## src/rtl/edge_interrupt_controller_if.sv

```systemverilog
// Interrupt offer handshake between the edge interrupt controller and the CPU.
// The controller drives the master side; the CPU interrupt logic is the slave.
interface edge_interrupt_controller_if #(
    parameter int unsigned INDEX_WIDTH = 3
);
    logic                   irqValid;
    logic [INDEX_WIDTH-1:0] irqIndex;
    logic                   irqAck;

    modport master (
        output irqValid,
        output irqIndex,
        input  irqAck
    );

    modport slave (
        input  irqValid,
        input  irqIndex,
        output irqAck
    );
endinterface

```

## src/rtl/edge_interrupt_controller.sv

```systemverilog
// Per-line edge detectors with configurable trigger mode and sticky pending bits,
// followed by a fixed-priority (lowest index wins) arbiter offering one line at a time.
module edge_interrupt_controller #(
    parameter int unsigned LINES       = 8,
    parameter int unsigned INDEX_WIDTH = 3
) (
    input  logic                     clock,
    input  logic                     reset,
    input  logic [LINES-1:0]         lineIn,
    input  logic                     configWrite,
    input  logic [2*LINES-1:0]       configMode,
    output logic [LINES-1:0]         pendingOut,
    edge_interrupt_controller_if.master irq
);

    typedef enum logic [0:0] {StIdle, StOffer} state_e;

    state_e                 state_q, state_d;
    logic [LINES-1:0]       prev_q, prev_d;
    logic [2*LINES-1:0]     mode_q, mode_d;
    logic [LINES-1:0]       pending_q, pending_d;
    logic [INDEX_WIDTH-1:0] index_q, index_d;
    logic [LINES-1:0]       qualify;
    logic [INDEX_WIDTH-1:0] lowest;

    // Edges are judged against the mode currently held, not the one being written.
    always_comb begin
        qualify = '0;
        for (int i = 0; i < LINES; i++) begin
            qualify[i] = (lineIn[i] & ~prev_q[i] & mode_q[2*i])
                       | (~lineIn[i] & prev_q[i] & mode_q[2*i+1]);
        end
    end

    always_comb begin
        lowest = '0;
        for (int i = LINES - 1; i >= 0; i--) begin
            if (pending_q[i]) lowest = INDEX_WIDTH'(i);
        end
    end

    always_comb begin
        prev_d    = lineIn;
        mode_d    = configWrite ? configMode : mode_q;
        pending_d = pending_q;
        if (configWrite) begin
            for (int i = 0; i < LINES; i++) begin
                if (configMode[2*i +: 2] == 2'b00) pending_d[i] = 1'b0;
            end
        end
        if ((state_q == StOffer) && irq.irqAck) pending_d[index_q] = 1'b0;
        // A fresh qualifying edge outranks any clear in the same cycle.
        pending_d = pending_d | qualify;
    end

    always_comb begin
        state_d = state_q;
        index_d = index_q;
        case (state_q)
            StIdle: begin
                if (|pending_q) begin
                    index_d = lowest;
                    state_d = StOffer;
                end
            end
            StOffer: begin
                if (irq.irqAck) state_d = StIdle;
            end
            default: state_d = StIdle;
        endcase
    end

    always_ff @(posedge clock or negedge reset) begin
        if (!reset) begin
            state_q   <= StIdle;
            prev_q    <= '0;
            mode_q    <= '0;
            pending_q <= '0;
            index_q   <= '0;
        end else begin
            state_q   <= state_d;
            prev_q    <= prev_d;
            mode_q    <= mode_d;
            pending_q <= pending_d;
            index_q   <= index_d;
        end
    end

    assign irq.irqValid = (state_q == StOffer);
    assign irq.irqIndex = index_q;
    assign pendingOut   = pending_q;

endmodule

```

## src/flat_wrapper.sv

```systemverilog
// flat-port wrapper written by rule: the top's interface ports become plain ports
module edge_interrupt_controller_flat 
#(
    parameter int unsigned LINES       = 8,
    parameter int unsigned INDEX_WIDTH = 3
)
  (clock, reset, lineIn, configWrite, configMode, pendingOut, irq_irqValid, irq_irqIndex, irq_irqAck);
  edge_interrupt_controller_if #(.INDEX_WIDTH(INDEX_WIDTH)) irq_i ();
  input  logic clock;
  input  logic reset;
  input  logic [LINES-1:0] lineIn;
  input  logic configWrite;
  input  logic [2*LINES-1:0] configMode;
  output logic [LINES-1:0] pendingOut;
  output wire logic [$bits(irq_i.irqValid)-1:0] irq_irqValid;
  output wire logic [$bits(irq_i.irqIndex)-1:0] irq_irqIndex;
  input wire logic [$bits(irq_i.irqAck)-1:0] irq_irqAck;
  assign irq_irqValid = irq_i.irqValid;
  assign irq_irqIndex = irq_i.irqIndex;
  assign irq_i.irqAck = irq_irqAck;
  edge_interrupt_controller #(.LINES(LINES), .INDEX_WIDTH(INDEX_WIDTH)) u_core (.clock(clock), .reset(reset), .lineIn(lineIn), .configWrite(configWrite), .configMode(configMode), .pendingOut(pendingOut), .irq(irq_i));
endmodule
```

## config.mk

```make
export PLATFORM = asap7
export DESIGN_NAME = edge_interrupt_controller_flat
export DESIGN_NICKNAME = d
export VERILOG_FILES = /design/src/rtl/edge_interrupt_controller_if.sv /design/src/rtl/edge_interrupt_controller.sv /design/src/flat_wrapper.sv
export SDC_FILE = /design/constraint.sdc
export NUM_CORES = 1
export LEC_CHECK = 0
export ABC_AREA = 0
export CAP_MARGIN = 5
export CORE_MARGIN = 1.2
export CORE_UTILIZATION = 50
export CORNER = TC
export CTS_BUF_LIST = BUFx4_ASAP7_75t_R BUFx8_ASAP7_75t_R
export CTS_CLUSTER_SIZE = 24
export DETAILED_ROUTE_END_ITERATION = 7
export DONT_BUFFER_PORTS = 1
export PLACE_DENSITY = 0.76
export SETUP_SLACK_MARGIN = 30.0
export SYNTH_ARGS = -nofsm -noshare
export SYNTH_HDL_FRONTEND = slang
export SYNTH_SLANG_ARGS = --single-unit
```

## constraint.sdc

```tcl
# times in ps, capacitances in fF
create_clock -name clock -period 380 [get_ports clock]
set_input_delay 76 -clock clock [delete_from_list [all_inputs] [get_ports clock]]
set_output_delay 76 -clock clock [all_outputs]
set_load 10 [all_outputs]
```

==> flow_metrics.py, run 1 <==
metrics = {
    "worst_setup_path": {
        "cp_num_buf_inv": 1,
        "worst_r2r_startpoint": "u_core.pendingOut[5]",
        "critical_path.startpoint_type": "flip-flop",
        "type_of_destination_of_the_critical_path": "output port",
        "r2r-end": "u_core.irq.irqIndex[0]",
        "cp_max_fo": 7,
        "r2r_slack_ps": 156,
        "number_of_cells_on_the_critical_path": 1,
        "required_ps": 304,
        "timing.critical_path.arrival_ps": 212,
        "crit_family": "flip-flops",
        "cp_cell_sequence": "INVx1",
        "crit_slowest_cell": "DFFASRHQNx1_ASAP7_75t_R",
        "worstSetupPathType": "reg -> out",
        "crit_start": "u_core.irq.irqIndex[2]",
        "worstSetupEndpoint": "irq_irqIndex[2]",
        "path_depth_of_the_worst_reg2reg_path": 4,
        "timing.critical_path.slowest_cell_delay_ps": 85,
    },
    "detailed_routing": {
        "ant_nets": 0,
        "detail_route.drc_violations": 0,
        "post_drt_wl_per_cell_um": 1.780,
        "finalWirelength_um": 452,
        "num_vias": 1587,
        "drt_iter0_drc": 26,
        "drt_pre_antenna_iters": 3,
        "viasPerCell": 6.248,
    },
    "floorplanning": {
        "placeableCoreArea_sq_um": 47.02,
        "fp.dieW_um": 9.442,
        "initial_core_util": 0.5275,
        "io_pins": 40,
        "num_rows": 25,
        "die_area_sq_um": 89.15,
        "fp.dieH_um": 9.442,
    },
    "sta": {
        "fin_tns_setup_ps": 0,
        "setup_viol": 0,
        "tightestPinTransition_ps": 154.6,
        "max_freq_ghz": 3.466,
        "worst_hold_slack_ps": 4.674,
        "layout_min_cycle_time_ps": 288.5,
        "rsz0062_at_grt": "no",
        "final_hold_viol_count": 0,
        "worst_clock_skew_ps": 3.004,
        "max_slew_margin": 0.5169,
        "slew_violations": 0,
        "period_share": 0.7592,
    },
    "run_status": {
        "run_status": "finished clean",
    },
    "job": {
        "max-cap-violations": 0,
    },
    "layout": {
        "layout_common_cells": "36 x DFFASRHQNx1_ASAP7_75t_R, 36 x TIEHIx1_ASAP7_75t_R, 26 x AO21x1_ASAP7_75t_R",
        "drive_gt1_frac": 0.1275,
        "nets": 231,
        "syn_to_final_growth_pct": 13.81,
        "antenna-diode-count": 0,
    },
    "clock_tree": {
        "clock_path_buffers": 2,
        "cts_resized": 0,
        "clock_sink_count": 36,
        "clk_pin_slew_worst_paths_ps": 21,
        "ctsHoldBuffers": 1,
        "htreeDepth": 2,
        "cts_buffers": 5,
        "post_cts_setup_buffers": 0,
        "insertion_delay_ps": 54,
        "root_buffer": "BUFx4_ASAP7_75t_R",
        "cts_tree": "built",
    },
    "power_and_ir_drop": {
        "vdd_ir_drop_max_uv": 2239,
        "power_per_cell_area_nw_per_um2": 12370,
        "leakage_uw": 0.01570,
    },
    "global_routing": {
        "pin_count_of_the_biggest_net_entering_global_routing": 37,
        "grt-ovfl-total": 0,
        "grt_first_pass_wirelength_um": 729,
        "grtUsageTotal": 0.06577,
        "vias_in_the_first_global_route": 1547,
    },
    "place": {
        "port_buffers": 0,
        "place.gp.congestion": 0.5462,
        "dp.final_hpwl_um": 361.3,
    },
    "synthesis": {
        "synth_area_leaders": "DFFASRHQNx1_ASAP7_75t_R 55%, AO21x1_ASAP7_75t_R 9.2%, NOR2x1_ASAP7_75t_R 6.3%",
        "syn-cell-area_sq_um": 24.80,
        "yosysSeqAreaShare": 0.5503,
        "yosysTopAreaCellShare": 0.5503,
        "synth.avg_cell_area_sq_um": 0.1503,
        "postSynthCellCount": 165,
        "number_of_flip_flops_and_latches_in_the_synthesized_netlist": 36,
        "post-synth-top-area-cell": "DFFASRHQNx1_ASAP7_75t_R",
        "synth_cell_types": 20,
        "yosysWarningCount": 1,
    },
    "hold_path": {
        "timing.hold.worst.class": "in -> reg",
    },
}
## through the flow
stage          setup WS (ps)  cells  utilization  cell area (sq um)  total power, uW
2_1_floorplan          166.1    200            -              26.33            272.6
5_1_grt                86.15    254       0.6003              28.23            360.3
6_report               91.52    254       0.6003              28.23            349.0
3_3_place_gp           156.4    245       0.5817              27.35            278.1
4_1_cts                92.17    254       0.6003              28.23            350.0
3_5_place_dp           153.5    245       0.5817              27.35            280.1
## registers in the layout, summed over array words and instances (netlist names)
signal,flops
u_core.mode_q,16
u_core.irq.irqIndex,3
u_core.pendingOut,8
u_core.prev_q,8
u_core.irq.irqValid,1
## routing by layer
metal / vias up / wire (um) / track usage
M3: 108 / 216 / 0.1334
M1: 589 / - / -
M2: 862 / 146 / 0.1237
M6: 0 / 0 / 0
M7: - / 0 / 0
M5: 0 / 33 / 0.02917
M4: 28 / 55 / 0.03678
## cells in the mapped netlist (all sizes together)
cell type / instances
INV: 16
AND2: 6
AND4: 2
AO21: 27
AOI211: 1
OR3: 17
OAI21: 9
DFFASRHQN: 36
NAND2: 12
AO32: 1
TIEHI: 1
OA211: 1
AND3: 6
OA21: 7
NOR2: 18
BUF: 5
## worst min path at each step
stage,slack [ps],endpoint,cells past startpoint,from
2_1_floorplan,55,u_core.irq.irqIndex[0],0,reset
3_3_place_gp,56,u_core.mode_q[14],0,reset
3_5_place_dp,56,u_core.irq.irqValid,0,reset
4_1_cts,4,u_core.prev_q[7],0,lineIn[7]
5_1_grt,1,u_core.prev_q[1],0,lineIn[1]
6_report,5,u_core.prev_q[7],0,lineIn[7]
## cells by family after synthesis
| family | Yosys count | synth area share |
|---|---|---|
| AO/OA/AOI/OAI | 46 | 0.1834 |
| buffers and inverters | 21 | 0.04821 |
| flip-flops | 36 | 0.5503 |
| other | 1 | 0.001764 |
| AND/OR/NAND/NOR | 61 | 0.2163 |
## power by group
group          switching [uW]  total (uW)  internal [uW]  leakage (uW)
logic                    94.0         134           39.5       0.00834
registers                24.7         147            122       0.00643
clock network            35.0        68.8           33.8      0.000938
## cell type report
type	count	area, sq um
repair buffers	1	0.07290
flip-flops and latches	36	13.65
tie cells	36	1.575
inverters	16	0.7582
well taps	50	1.458
multi-input cells	107	9.914
clock buffers	6	0.6853
fillers	248	18.79
clock inverters	2	0.1166
Power figures use the tool's default switching activity.
==> run 2, diff against run 1 <==
- PLACE_DENSITY: 0.76 -> 0.78
- clock period: 380 -> 265 ps (I/O delays scaled with it)
==> run 2 against run 1 <==
  * Routed wire length is 17% higher
  * Power is 64% higher
  * First-iteration DRC count is 58% higher
  * Sequential power is 40% higher
  * Worst hold slack worse by 2.0 ps
  * Die area stayed put
  * Via count is 16% higher
  * Clock-buffer cell count is 2 higher
  * Clock power is 58% higher
==> flow_metrics.py, run 2 (same netlist as run 1, synthesis figures left out) <==
metrics = {
    "worst_setup_path": {
        "worstSetupPathType": "reg -> out",
        "timing.critical_path.arrival_ps": 175,
        "cp_max_fo": 6,
        "cp_num_buf_inv": 1,
        "timing.critical_path.slowest_cell_delay_ps": 85,
        "critical_path.startpoint_type": "flip-flop",
        "required_ps": 212,
        "cp_cell_sequence": "INVx3",
        "type_of_destination_of_the_critical_path": "output port",
        "crit_slowest_cell": "DFFASRHQNx1_ASAP7_75t_R",
        "crit_family": "flip-flops",
    },
    "place": {
        "place.gp.congestion": 0.5269,
        "port_buffers": 0,
        "dp.final_hpwl_um": 367.9,
        "placed_cell_area_sq_um": 27.96,
    },
    "power_and_ir_drop": {
        "vdd_ir_drop_max_uv": 3866,
        "clock_power_share": 0.190,
        "power.sequential.fraction": 0.360,
        "combPwrFrac": 0.450,
        "power_switching_uw": 237.0,
        "cellInternalPower_uw": 336.1,
        "power_per_cell_area_nw_per_um2": 17670,
        "leakage_uw": 0.02050,
        "p_sw_frac": 0.4135,
    },
    "clock_tree": {
        "clk_pin_slew_worst_paths_ps": 20,
        "clock_sink_count": 36,
        "htreeDepth": 2,
        "cts_buffers": 5,
        "clock_path_buffers": 2,
        "root_buffer": "BUFx4_ASAP7_75t_R",
        "cts_tree": "built",
        "insertion_delay_ps": 54,
    },
    "detailed_routing": {
        "drt_iter0_drc": 41,
        "post_drt_wl_per_cell_um": 1.749,
        "ant_nets": 0,
        "num_vias": 1847,
        "finalWirelength_um": 530,
        "drt_pre_antenna_iters": 3,
        "detail_route.drc_violations": 0,
        "routedLengthm2_um": 165,
        "viasPerCell": 6.096,
        "m3RoutedLength_um": 271,
        "m4WireLength_um": 62,
    },
    "sta": {
        "max_freq_ghz": 4.387,
        "fin_tns_setup_ps": 0,
        "layout_min_cycle_time_ps": 228.0,
        "slew_violations": 0,
        "period_share": 0.8602,
        "final_hold_viol_count": 0,
        "rsz0062_at_grt": "no",
        "tightestPinTransition_ps": 153.9,
        "worst_clock_skew_ps": 2.886,
        "setup_viol": 0,
        "max_slew_margin": 0.5191,
    },
    "layout": {
        "nets": 280,
        "drive_gt1_frac": 0.3281,
        "layout_common_cells": "36 x DFFASRHQNx1_ASAP7_75t_R, 36 x TIEHIx1_ASAP7_75t_R, 33 x BUFx2_ASAP7_75t_R",
        "register_containing_the_most_flip_flops_in_the_final_layout": "u_core.mode_q",
        "syn_to_final_growth_pct": 30.74,
        "post_route_cell_area_sq_um": 32.43,
        "antenna-diode-count": 0,
        "nFillCells": 219,
        "number_of_flip_flops_under_the_largest_register_name": 16,
    },
    "floorplanning": {
        "placeableCoreArea_sq_um": 47.02,
        "num_rows": 25,
        "die_area_sq_um": 89.15,
        "io_pins": 40,
        "initial_core_util": 0.5275,
        "fp.dieW_um": 9.442,
        "fp.dieH_um": 9.442,
    },
    "hold_path": {
        "timing.hold.worst.class": "in -> reg",
    },
    "global_routing": {
        "grtUsageTotal": 0.07371,
        "grt_first_pass_wirelength_um": 817,
        "grt-ovfl-total": 0,
        "pin_count_of_the_biggest_net_entering_global_routing": 37,
        "vias_in_the_first_global_route": 1790,
    },
    "run_status": {
        "run_status": "finished clean",
    },
    "job": {
        "max-cap-violations": 0,
    },
}
## run 2: cell count changes in the layout (fill, tap and decap cells not counted)
cell | before | now
BUFx2_ASAP7_75t_R | 1 | 33
BUFx3_ASAP7_75t_R | 0 | 12
INVx2_ASAP7_75t_R | 3 | 7
INVx3_ASAP7_75t_R | 0 | 2
BUFx4_ASAP7_75t_R | 5 | 7
BUFx4f_ASAP7_75t_R | 0 | 5
INVx1_ASAP7_75t_R | 14 | 6
## run 2: power by group through the flow
stage	registers, uW	clock network (uW)	logic (uW)
detailed placement	214	0	206
CTS	206	109	237
global route	209	115	267
global placement	212	0	204
finish	206	109	258
floorplan	205	0	186
## run 2: timing repair
| action | CTS | global route |
|---|---|---|
| hold endpoints to repair | 49 | 11 |
| endpoints found under the setup margin | 10 | 9 |
| gates cloned | 0 | 0 |
| setup buffers | 4 | 6 |
| hold buffers | 22 | 11 |
| gates resized for setup | 9 | 6 |
| pin swaps | 0 | 0 |
## run 2: worst paths after layout
kind / to / depth (start not counted) / start / slack (ps)
max: pendingOut[0] / 1 / u_core.pendingOut[0] / 37
min in group asynchronous: u_core.irq.irqValid / 1 / reset / 24
max reg2reg: u_core.pendingOut[1] / 5 / u_core.irq.irqValid / 46
max in group asynchronous: u_core.mode_q[8] / 1 / reset / 209
min reg2reg: u_core.mode_q[15] / 2 / u_core.mode_q[15] / 71
min: u_core.mode_q[14] / 1 / configWrite / 3
## run 2: per-stage QoR
step / total power, uW / std cells / setup slack [ps] / utilization / hold slack (ps)
after floorplan: 390.9 / 200 / 54.62 / - / 31.84
after global placement: 415.8 / 252 / 67.14 / 0.5947 / 32.77
after detailed placement: 420.0 / 252 / 63.67 / 0.5947 / 32.84
after CTS: 551.9 / 286 / 30.61 / 0.6586 / 0.03261
after global routing: 590.9 / 303 / 30.13 / 0.6896 / 0.4586
final: 573.1 / 303 / 37.04 / 0.6896 / 2.709
## run 2: final cells by class
type / instances / area, sq um / area share
tie: 36 / 1.575 / 0.04856
inverter: 16 / 0.9040 / 0.02788
clock buffer: 8 / 0.8894 / 0.02743
sequential: 36 / 13.65 / 0.4209
timing repair buffer: 50 / 4.039 / 0.1246
multi-input combinational: 107 / 9.914 / 0.3058
tap: 50 / 1.458 / 0.04496
## run 2: per-layer routing
| metal | global-route usage | part of all wire |
|---|---|---|
| M2 | 0.1361 | 0.31 |
| M3 | 0.1575 | 0.51 |
| M4 | 0.03678 | 0.12 |
| M5 | 0.02965 | 0.058 |
| M6 | 0 | 0 |
| M7 | 0 | 0 |
==> run 3, diff against run 2 <==
- CORE_UTILIZATION: 50 -> 55
- PLACE_DENSITY: 0.78 -> 0.84
==> run 3 against run 2 <==
  * Largest cell class unchanged
  * Die area down 6.8%
  * Clock power fell by 17%
  * Non-clock buffer count down 6
  * Critical path type unchanged
  * First-iteration DRC count is 61% lower
  * Register-to-register slack better by 10 ps
  * Final area shrank 2.5%
==> flow_metrics.py, run 3 (same netlist as run 1, synthesis figures left out) <==
metrics = {
    "power_and_ir_drop": {
        "design_power_total_uw": 539.7,
        "leakage_uw": 0.01949,
        "power_per_cell_area_nw_per_um2": 17070,
        "vdd_ir_drop_max_uv": 4158,
    },
    "sta": {
        "layout_min_cycle_time_ps": 231.8,
        "worst_hold_slack_ps": 3.723,
        "max_freq_ghz": 4.314,
        "slew_violations": 0,
        "final_hold_viol_count": 0,
        "worst_clock_skew_ps": 2.989,
        "tightestPinTransition_ps": 153.6,
        "setup_viol": 0,
        "max_slew_margin": 0.5199,
        "rsz0062_at_grt": "no",
        "fin_tns_setup_ps": 0,
        "period_share": 0.8748,
    },
    "layout": {
        "register_containing_the_most_flip_flops_in_the_final_layout": "u_core.mode_q",
        "layout_common_cells": "36 x DFFASRHQNx1_ASAP7_75t_R, 36 x TIEHIx1_ASAP7_75t_R, 32 x BUFx2_ASAP7_75t_R",
        "number_of_flip_flops_under_the_largest_register_name": 16,
        "syn_to_final_growth_pct": 27.51,
        "antenna-diode-count": 0,
        "drive_gt1_frac": 0.3089,
        "nets": 274,
        "final_util": 0.7348,
        "finalNonFillerCells": 294,
    },
    "floorplanning": {
        "fp.dieW_um": 9.115,
        "num_rows": 24,
        "initial_core_util": 0.5762,
        "fp.dieH_um": 9.115,
        "die_area_sq_um": 83.08,
        "placeableCoreArea_sq_um": 43.04,
        "io_pins": 40,
    },
    "clock_tree": {
        "root_buffer": "BUFx4_ASAP7_75t_R",
        "insertion_delay_ps": 54,
        "cts_buffers": 5,
        "clk_pin_slew_worst_paths_ps": 20,
        "clock_path_buffers": 2,
        "htreeDepth": 2,
        "clock_sink_count": 36,
        "cts_tree": "built",
    },
    "run_status": {
        "run_status": "finished clean",
    },
    "global_routing": {
        "grtUsageTotal": 0.07507,
        "grt-ovfl-total": 0,
        "vias_in_the_first_global_route": 1744,
        "pin_count_of_the_biggest_net_entering_global_routing": 37,
        "grt_first_pass_wirelength_um": 767,
    },
    "detailed_routing": {
        "drt_iter0_drc": 16,
        "num_vias": 1778,
        "finalWirelength_um": 500,
        "detail_route.drc_violations": 0,
        "viasPerCell": 6.048,
        "drt_pre_antenna_iters": 4,
        "post_drt_wl_per_cell_um": 1.701,
        "ant_nets": 0,
    },
    "place": {
        "place.gp.congestion": 0.5647,
        "port_buffers": 0,
        "placedCellCount": 250,
        "dp.final_hpwl_um": 350.8,
    },
    "worst_setup_path": {
        "crit_slowest_cell": "DFFASRHQNx1_ASAP7_75t_R",
        "cp_max_fo": 3,
        "cp_num_buf_inv": 2,
        "required_ps": 212,
        "cp_cell_sequence": "INVx1, BUFx4f",
        "crit_family": "flip-flops",
        "timing.critical_path.slowest_cell_delay_ps": 70,
        "worstSetupPathType": "reg -> out",
        "timing.critical_path.arrival_ps": 179,
        "type_of_destination_of_the_critical_path": "output port",
        "critical_path.startpoint_type": "flip-flop",
    },
    "hold_path": {
        "timing.hold.worst.class": "in -> reg",
    },
    "job": {
        "max-cap-violations": 0,
    },
}
## run 3: metal layers
layer / global-route usage / wire length (um) / part of all wire / up-vias
M7: 0 / 0 / 0 / -
M4: 0.03724 / 52 / 0.10 / 32
M3: 0.1576 / 253 / 0.51 / 120
M6: 0 / 0 / 0 / 0
M5: 0.03245 / 33 / 0.066 / 0
M1: - / - / - / 674
M2: 0.1394 / 161 / 0.32 / 952
## run 3: worst register-to-register path, delay by kind of cell (launching register included)
kind                   cells  stage delay (ps)
AOI/OAI and AO/OA          3               74
buffers and inverters      1               27
DFF                        1               70
and+or+nand+nor            1               21
## run 3: area by class of cell
cell class,count,area (sq um)
Clock buffer,6,0.6124
Clock inverter,1,0.05832
Fill cell,192,11.42
Inverter,16,0.8894
Multi-Input combinational cell,107,9.914
Sequential cell,36,13.65
Tap cell,48,1.400
Tie cell,36,1.575
Timing Repair Buffer,44,3.528
## run 3: final timing paths
kind                                       from                endpoint  slack, ps  cells past startpoint
setup / recovery           u_core.pendingOut[7]           pendingOut[7]         33                      2
hold / removal                   configMode[15]       u_core.mode_q[15]          4                      1
setup reg to reg           u_core.pendingOut[7]  u_core.irq.irqIndex[1]         56                      5
hold reg to reg               u_core.mode_q[15]       u_core.mode_q[15]         71                      2
min in group asynchronous                 reset       u_core.mode_q[14]         24                      1
max in group asynchronous                 reset    u_core.pendingOut[2]        210                      1
## run 3: report_power, final
group | internal, uW | leakage (uW) | total, uW | switching [uW]
clock | 41.8 | 0.000767 | 90.1 | 48.3
sequential | 175 | 0.00643 | 207 | 32.0
combinational | 91.2 | 0.0123 | 243 | 151
## run 3: through the flow
step | setup slack [ps] | area (sq um)
detailed placement | 64.36 | 27.91
floorplan | 54.62 | 26.33
global route | 26.91 | 31.62
global placement | 67.49 | 27.91
finish | 33.18 | 31.62
CTS | 30.26 | 30.50
## run 3: what timing repair did
action	in CTS	in global routing
setup buffers	4	1
hold buffers	20	12
resized for setup	7	7
setup endpoints to repair	9	5
endpoints found under the hold margin	47	12
